[src/rtl/intra_edge_serializer.sv]
// intra_edge_serializer: captures an upsampled edge and streams it out one sample per handshake.
// Optional INTRA_EDGE_SER_ERR_EN adds an err pulse and drops edges with out-of-range numPx.
module intra_edge_serializer #(
  parameter int PX_W = 30,
  parameter int MAX_PX = 8
) (
  input  logic                             clk,
  input  logic                             rst,
  input  logic                             in_valid,
  output logic                             in_ready,
  input  logic [(2*MAX_PX+1)*PX_W-1:0]     upsampled_array,
  input  logic [9:0]                       numPx,
  output logic [PX_W-1:0]                  out_data,
  output logic                             out_valid,
  input  logic                             out_ready,
  output logic [4:0]                       out_index,
  output logic                             out_last,
  output logic                             busy
`ifdef INTRA_EDGE_SER_ERR_EN
  ,
  output logic                             err
`endif
);
  localparam int DEPTH = 2*MAX_PX+1;
  typedef enum logic {IDLE, SEND} state_t;
  state_t state, next_state;
  logic [PX_W-1:0] mem [DEPTH];
  logic [10:0] count, n;
  logic [4:0] idx;
  logic accept, reject, last;
  assign accept = in_valid && in_ready;
  assign n = numPx == 10'd0 ? 11'd1 : numPx > 10'(MAX_PX) ? 11'(MAX_PX) : {1'b0, numPx};
  assign last = {6'd0, idx} == count - 11'd1;
`ifdef INTRA_EDGE_SER_ERR_EN
  assign reject = numPx == 10'd0 || numPx > 10'(MAX_PX);
  always_ff @(posedge clk)
    err <= rst ? 1'b0 : accept && reject;
`else
  assign reject = 1'b0;
`endif
  always_ff @(posedge clk)
    state <= rst ? IDLE : next_state;
  always_comb
    next_state = state == IDLE ? (accept && !reject ? SEND : IDLE)
                               : (out_ready && last ? IDLE : SEND);
  always_ff @(posedge clk)
    if (rst) begin
      idx <= 5'd0;
      count <= 11'd0;
    end else if (accept) begin
      idx <= 5'd0;
      count <= (n << 1) + 11'd1;
    end else if (out_valid && out_ready && !last)
      idx <= idx + 5'd1;
  // Buffer is left uncleared on reset; outputs are masked whenever nothing is valid.
  always_ff @(posedge clk)
    if (accept)
      for (int i = 0; i < DEPTH; i++)
        mem[i] <= upsampled_array[i*PX_W +: PX_W];
  always_comb begin
    in_ready = !rst && state == IDLE;
    out_valid = !rst && state == SEND;
    busy = out_valid;
    out_last = out_valid && last;
    out_index = out_valid ? idx : 5'd0;
    out_data = out_valid ? mem[idx] : '0;
  end
endmodule

[config.mk]
export PLATFORM = asap7
export DESIGN_NAME = intra_edge_serializer
export DESIGN_NICKNAME = d
export VERILOG_FILES = /design/src/rtl/intra_edge_serializer.sv
export SDC_FILE = /design/constraint.sdc
export NUM_CORES = 1
export LEC_CHECK = 0
export BUFFER_PORTS_ARGS = -buffer_cell BUFx2_ASAP7_75t_R
export CORE_ASPECT_RATIO = 0.7
export CORE_MARGIN = 1
export CORE_UTILIZATION = 31
export CORNER = BC
export DETAILED_ROUTE_END_ITERATION = 8
export GPL_TIMING_DRIVEN = 1
export HOLD_SLACK_MARGIN = 10.0
export PLACE_DENSITY = 0.57
export SETUP_SLACK_MARGIN = 15.0
export SLEW_MARGIN = 40
export SYNTH_ARGS = -nofsm -noshare
export SYNTH_HDL_FRONTEND = slang
export SYNTH_SLANG_ARGS = --single-unit
[constraint.sdc]
# times in ps, capacitances in fF
create_clock -name clk -period 310 [get_ports clk]
set_clock_uncertainty 5 [all_clocks]
set_input_delay 62 -clock clk [delete_from_list [all_inputs] [get_ports clk]]
set_output_delay 62 -clock clk [all_outputs]
set_load 2 [all_outputs]
## Word level (Yosys, flattened, before mapping)

Memories as Yosys holds them, arrays and structs flattened. A register that Yosys moved wholly into a read port is not among the register bits.
Index checks and enable logic that the tools add are counted.

| word-level totals | value |
|---|---|
| word-level logic and storage cells | 31 |
| memory bits (read-only) | 0 |
| latch bits | 0 |
| RAM bits | 510 |
| register bits after elaboration | 17 |
| memories | 1 |

| cells by class | value |
|---|---|
| shift operators | 0 |
| add/subtract/negate cells | 3 |
| reductions and logical operators | 11 |
| order comparisons | 1 |
| divide/modulo/power cells | 0 |
| multipliers | 0 |
| eq/ne operators | 1 |
| bitwise gates (word level) | 1 |
| multiplexer cells | 10 |

Memory list:

| name | words | width | read ports | clocked after Yosys merged registers in | wr ports | RTL line | RTL |
|---|---|---|---|---|---|---|---|
| mem | 17 | 30 | 1 | 1 | 17 | 27 | `logic [PX_W-1:0] mem [DEPTH];` |

Operators by type and width:

| cell | number |
|---|---|
| $mux 30 | 1 |
| $mux 10 | 2 |
| $mux 5 | 3 |
| $add 11x1->11 const B | 1 |
| $eq 5x11->1 | 1 |
| $sub 11x1->11 const B | 1 |
| $gt 10x4->1 const B | 1 |
| $logic_not 10->1 | 1 |
| $logic_and 1x1->1 | 7 |
| $add 5x1->5 const B | 1 |
| $mux 1 | 4 |
| $logic_not 1->1 | 2 |
| $reduce_or 2->1 | 1 |
| $not 1->1 | 1 |

## Depth between registers and ports, before layout

Gate-level depths: netlist of the first run.

| logic depth | value |
|---|---|
| depth in word-level cells | 6 |
| depth in mapped cells | 9 |
| gate-level depth less buffers | 6 |

## Worst setup path after synthesis of the first run

Ideal clock, no wire load.

| timing | value |
|---|---|
| kind | in2out |
| start | input rst |
| end | output out_data[0] |
| data arrival time | 191.4 ps |
| stages | 6 |
| path slack | 51.6 ps |
| cell sequence | OR2x2 -> BUFx2 -> INVx1 -> AND4x1 -> BUFx2 -> AO32x1 |

| on the way | value |
|---|---|
| longest elaborated chain between the ends | 3 |

RTL lines:

| item | RTL line | RTL |
|---|---|---|
| from (decl) | 8 | `input logic rst,` |
| $logic_not 1->1 | 62 | `out_valid = !rst && state == SEND;` |
| $logic_and 1x1->1 | 62 |  |
| $mux 30 | 66 | `out_data = out_valid ? mem[idx] : '0;` |
| to (decl) | 13 | `output logic [PX_W-1:0] out_data,` |

Every way passes these cells.

==> results of run 1 <==
cells by family after synthesis:
| logic type | Yosys count |
|---|---|
| AOI/OAI and AO/OA | 858 |
| buffers and inverters | 432 |
| and+or+nand+nor | 879 |
| xor gates and xnor gates | 5 |
| DFF | 526 |
repair_timing:
action	CTS	global route
pin swaps	46	34
gates cloned	8	9
hold endpoints to repair	521	282
setup endpoints to repair	34	33
setup buffers	17	0
hold buffers	701	450
gates resized for setup	66	40
sequential cells by signal, summed over array words and instances, names as in the netlist, named ones only:
signal  cells
idx         5
mem       510
count       5
state       1
routing by layer:
layer / share of wire / global-route usage / up-vias / wire length, µm
M1: - / - / 12300 / -
M2: 0.41 / 0.254 / 16600 / 4780
M3: 0.47 / 0.207 / 1722 / 5490
M4: 0.074 / 0.0239 / 494 / 868
M5: 0.052 / 0.0307 / 2 / 613
M6: 0 / 0 / 0 / 0
M7: 0 / 0 / - / 0
metrics by stage:
stage               area, µm²   util  hold WS (ps)  setup WS, ps
floorplan                 341      -          38.2          51.6
global placement          388  0.355          39.1         -16.4
detailed placement        388  0.355          39.1         -16.6
CTS                       456  0.419         -12.9         -88.7
global route              492  0.451          9.53          -101
finish                    492  0.451          10.9         -87.3
worst min-delay path, stage by stage:
cell and delay [ps]:
BUFx2 11, BUFx2 13, AND2x2 14, AO21x1 13
layout make-up:
class	instances	area, µm²
inverter	225	10.0
clock inverter	7	0.889
tap	256	7.46
timing repair buffer	1861	146
clock buffer	43	11.1
sequential	526	153
multi-input combinational	1742	163
fill	5357	598
power by group through the flow:
stage                     clock (W)  sequential (W)  combinational, W
after floorplan                   0         0.00376           0.00127
after detailed placement          0         0.00381           0.00161
final                       0.00198         0.00373           0.00214
after CTS                   0.00200         0.00373           0.00200
after global routing        0.00208         0.00376           0.00225
after global placement            0         0.00382           0.00161
worst paths after layout:
kind                        startpoint      endpoint
setup reg to reg                 state    mem[13][3]
hold / removal    upsampled_array[141]    mem[4][21]
setup / recovery                  flop  out_data[26]
hold reg to reg              mem[7][2]     mem[7][2]
placed cells by master (no fill, tap or decap), types with 3 or more instances in the layout:
| cell | n |
|---|---|
| BUFx3 | 96 |
| DFFHQNx1 | 522 |
| BUFx16f | 29 |
| BUFx8 | 4 |
| BUFx4f | 6 |
| BUFx2 | 1692 |
| INVx3 | 4 |
| XNOR2x2 | 5 |
| BUFx6f | 49 |
| NAND2x1 | 293 |
| OAI21x1 | 6 |
| OR4x1 | 32 |
| AO32x1 | 33 |
| OA21x2 | 62 |
| NAND2x2 | 10 |
| AND3x1 | 6 |
| INVx1 | 223 |
| BUFx12 | 5 |
| OR3x1 | 3 |
| DFFHQNx2 | 3 |
| AND2x2 | 214 |
| BUFx24 | 4 |
| OA211x2 | 152 |
| OR2x2 | 4 |
| AO33x2 | 30 |
| BUFx12f | 15 |
| NOR2x1 | 309 |
| AO21x1 | 573 |
==> results.md, run 1 <==
* Status: finished with violations
* Violated checks: setup timing
* GRT Total Usage at 0.106
* Antenna fix cells at 0
* Final setup fails at 31
* Hold Path Stages at 4
* Post-synthesis xor/xnor area fraction at 0.00235
* Minimum clock period at just under 400 ps
* CP max stage delay at 62 ps
* Setup TNS at -2431 ps
* First-pass GRT wire length at 16.1 mm
* HP Class: in -> reg
* Largest family of logic cells by synthesized area: compound AO/OA/AOI/OAI gates
* # DRC at 0
* Port Buffers at between 500 and 600
* Crit path DAT at ~330 ps
* Mapped Area at about 340 µm²
* Simple-Gate Fraction of Synth Area at 0.227
* Commonest cells post-synth: 573 x AO21x1, 526 x DFFHQNx1, 309 x NOR2x1
* Full die area at ~0.0012 mm²
* Synth unique cells at 25
* Asr flop ratio synth at 0
* Top-area cell type share of the netlist area at 0.450
* Final Wtd Congestion at approximately 0.57
* Tot Pwr at between 0.007 and 0.008 W
* Peak supply drop at roughly 7.4 mV
* TritonCTS Buffers at 28
* Total clock sinks at 526
* Peak fanout along the critical path at 12
* Num rows at slightly above 100
* Worst-skew pair later-pin latency at 83 ps
* P&R area growth vs syn at 44.2%
* Nets at slightly below 5k
* Total congestion overflow at 0
* Ratio of cells with drive above 1 in the final layout at 0.545
* Avg Cell Area, Syn at 0.126 µm²
* # Max-Cap Violations at 0
* Syn Inst Count at between 2k and 3k
* Final wirelength at 11.7 mm
* Die Y at around 30 µm
* I/O Pins at between 500 and 600
* Pre-antenna DRT Iters at 4
* Register area share after synthesis at 0.450
* Post-Place Cells at between 3k and 4k
* CP max-delay cell: DFFHQNx3
* RSZ-0062 raised after global routing: yes
* Routed vias at 31.1k
* Leak Pwr at roughly 320 nW
* Area share of fa/ha/maj cells after synthesis at 0
* Most used DFF post-synth: DFFHQNx1
* Critical path's top delay family: compound AO/OA/AOI/OAI gates
* Internal Power at 0.00570 W
* Crit end category: output pin
* Slew margin rel. at 0.604
* CTS tree: done
* Depth of the CTS H-tree at 1
* Yosys reg bits at ~530
* Post-detail-place hpwl at about 8.5 mm
* Length in cells of the worst reg-to-reg path at 7
* Fin crit share at 1.28
* Data required, critical path at ~240 ps
* PnR worst setup slack at -87.3 ps
* Cells taking the most area after synthesis: DFFHQNx1 45%, AO21x1 15%, NOR2x1 7.9%, NAND2x1 7.8%, AND2x2 5.5%
* Max-slew violations at 0
* Most frequent CP cell: BUFx12f
* Fmax at ~2500 MHz
* Largest net degree at the start of global routing at 79
* Crit path depth at 9
* CP Buf/Inv Count at 4
* R2R setup slack at just over 50 ps
* Crit path cell chain: INVx8, BUFx12f, BUFx12f, NAND2x1, AO33x2, OA21x2, AO21x1, AO32x1, BUFx2
* Max clock buf depth at 3
* Antenna-violating nets left at 0
* Combinational fraction of design power at 0.273
* Drt first-iter violations at 842
* Net Sw Frac at 0.275
* Compound-Gate Fraction of Synth Area at 0.245
* Net switching power at between 0.002 and 0.0025 W
* Synth Warn # at 16
* Slew @ Worst Pin at between 100 and 150 ps
* Crit start category: flop
* Core Box Area at between 0.001 and 0.0015 mm²
* CTS Root Cell: BUFx8
* Fin cells at 4,660
* Initial Util at 0.313
* Reg power frac at 0.475
* Vias per cell at about 6.7
* Drt wl/cell at around 2.5 µm
* Area leader, netlist: DFFHQNx1
* Most common cell in the netlist: AO21x1
* Die extent in x at around 42 µm
* Net count after synthesis at roughly 3.2k
* Clock power frac at 0.252
* Clock-pin slew on the worst setup and hold paths at around 23 ps
* Vias in the first global route at 26.6k
* Setup CP Type: reg -> out
* Final hold vios at 0
* Power Density at around 16,000 mW/mm²
No activity file was read; power rests on OpenSTA's default activity.
==> inputs of run 2 (changes only) <==
--- a/config.mk
+++ b/config.mk
@@ -5,7 +5,7 @@
 export SDC_FILE = /design/constraint.sdc
 export NUM_CORES = 1
 export LEC_CHECK = 0
-export BUFFER_PORTS_ARGS = -buffer_cell BUFx2_ASAP7_75t_R
+export BUFFER_PORTS_ARGS = -buffer_cell BUFx3_ASAP7_75t_R
 export CORE_ASPECT_RATIO = 0.7
 export CORE_MARGIN = 1
 export CORE_UTILIZATION = 31
==> run 2 against run 1 <==
Net effect:
- die area stayed put
- the flow still finishes with violations (setup timing)
- critical path depth stayed put
- power is 0.66% higher
- utilization is 0.69 points higher
- register-to-register slack better by 14 ps
- combinational power is 5% higher
- via count is 0.11% higher
- sequential power hardly changed
- largest power group unchanged
- sequential share of layout area is 0.47 points lower
- largest cell class unchanged
- final cell count is 0.79% higher
- flip-flop and latch count stayed put
==> results.md, run 2 (same netlist as run 1, synthesis figures left out) <==
* Status: finished with violations
* Violated checks: setup timing
* Post-detail-place hpwl at around 8.5 mm
* Slew margin rel. at 0.571
* Die extent in x at about 42 µm
* GRT Total Usage at 0.106
* Leak Pwr at about 330 nW
* Ratio of cells with drive above 1 in the final layout at 0.548
* Max FFs per register at between 500 and 600
* Largest net degree at the start of global routing at between 70 and 80
* Vias in the first global route at 26.7k
* Num rows at slightly above 100
* Biggest regs: mem: 510 flops, count: 5 flops, idx: 5 flops
* Die Y at 29.7 µm
* CTS Root Cell: BUFx8
* Vias per cell at roughly 6.6
* # Max-Cap Violations at 0
* Slew @ Worst Pin at 137 ps
* Data required, critical path at around 240 ps
* Crit start category: flop
* P&R area growth vs syn at 46.5%
* Total clock sinks at 526
* Worst-skew pair later-pin latency at around 77 ps
* Pre-antenna DRT Iters at 4
* Max-slew violations at 0
* First-pass GRT wire length at 16.1 mm
* Power Density at between 15,000 and 20,000 mW/mm²
* Multi-input logic area at 162 µm²
* Port Buffers at 562
* Depth of the CTS H-tree at 1
* Final Wtd Congestion at 0.573
* Final setup fails at 31
* Fillcell total at ~5.4k
* Biggest register: mem
* Crit path DAT at between 300 and 400 ps
* Area taken by flip-flops and latches at between 150 and 200 µm²
* Peak fanout along the critical path at 33
* Final hold vios at 0
* Most common cell after layout, fill and taps aside: BUFx2
* Crit end category: output pin
* Drt first-iter violations at slightly above 700
* Final wirelength at 11.7 mm
* Initial Util at 0.313
* TritonCTS Buffers at 27
* # DRC at 0
* PnR worst setup slack at -85.9 ps
* Nets at just under 5k
* Most frequent cells in the layout: 1,212 x BUFx2, 622 x BUFx3, 572 x AO21x1
* Minimum clock period at roughly 400 ps
* Clock-pin slew on the worst setup and hold paths at between 20 and 30 ps
* CTS tree: done
* Core Box Area at about 0.0011 mm²
* Final Util at 0.458
* Setup CP Type: reg -> out
* Antenna fix cells at 0
* RSZ-0062 raised after global routing: yes
* Drt wl/cell at between 2 and 3 µm
* Setup TNS at -2332 ps
* Fmax at 2530 MHz
* Peak supply drop at 6.35 mV
* Full die area at ~0.0012 mm²
* Fin crit share at 1.28
* Max clock buf depth at 3
* HP Class: in -> reg
* Antenna-violating nets left at 0
* Hold Worst Slack at about 11 ps
* Total congestion overflow at 0
* I/O Pins at between 500 and 600
* Routed vias at 31.2k
run 2: path summary, 6_finish.rpt:
| kind | from | endpoint | slack, ps | cells past startpoint |
|---|---|---|---|---|
| hold reg to reg | mem[1][2] | mem[1][2] | 39 | 2 |
| hold / removal | upsampled_array[119] | mem[3][29] | 11 | 4 |
| setup / recovery | flop | out_data[10] | -86 | 9 |
| setup reg to reg | state | mem[12][13] | 65 | 7 |
run 2: metal layers:
layer | global-route usage | wire [µm] | up-vias
M1 | - | - | 12400
M2 | 0.254 | 4830 | 16500
M3 | 0.201 | 5380 | 1738
M4 | 0.0291 | 900 | 525
M5 | 0.0356 | 636 | 4
M6 | 0 | 0 | 0
M7 | 0 | 0 | -
run 2: timing repair:
action | 4_1_cts | 5_1_grt
cloned | 3 | 2
setup buffers | 4 | 3
resized for setup | 37 | 9
hold endpoints to repair | 520 | 285
setup endpoints to repair | 34 | 34
hold buffers | 699 | 510
pin swaps | 9 | 1
run 2: stage by stage:
step                cells  cell area [µm²]  setup slack, ps  power (W)
global route         4697              499            -95.8    0.00813
global placement     3427              396            -4.05    0.00550
finish               4697              499            -85.9    0.00791
floorplan            2700              341             51.6    0.00504
CTS                  4182              461            -85.2    0.00776
detailed placement   3427              396            -6.44    0.00549
run 2: report_power, final:
part	leakage [nW]	switching (W)	internal, W
Combinational	236	0.000864	0.00137
Sequential	82.4	0.000364	0.00338
Clock	11.0	0.000978	0.000959
Total	330	0.00221	0.00571
run 2: cell type report:
type	count	area share
clock buffers	36	0.0203
clock inverters	13	0.00330
inverters	225	0.0199
multi-input cells	1742	0.325
flip-flops and latches	526	0.307
well taps	256	0.0150
repair buffers	1899	0.309
run 2: critical path, cell delays in order (launching register included):
cell and delay (ps):
DFFHQNx3 58, BUFx12f 20, BUFx12f 22, NAND2x1 8, OA211x2 28, AO21x1 22
OA21x2 19, AO21x1 16, AO32x1 27, BUFx3 17
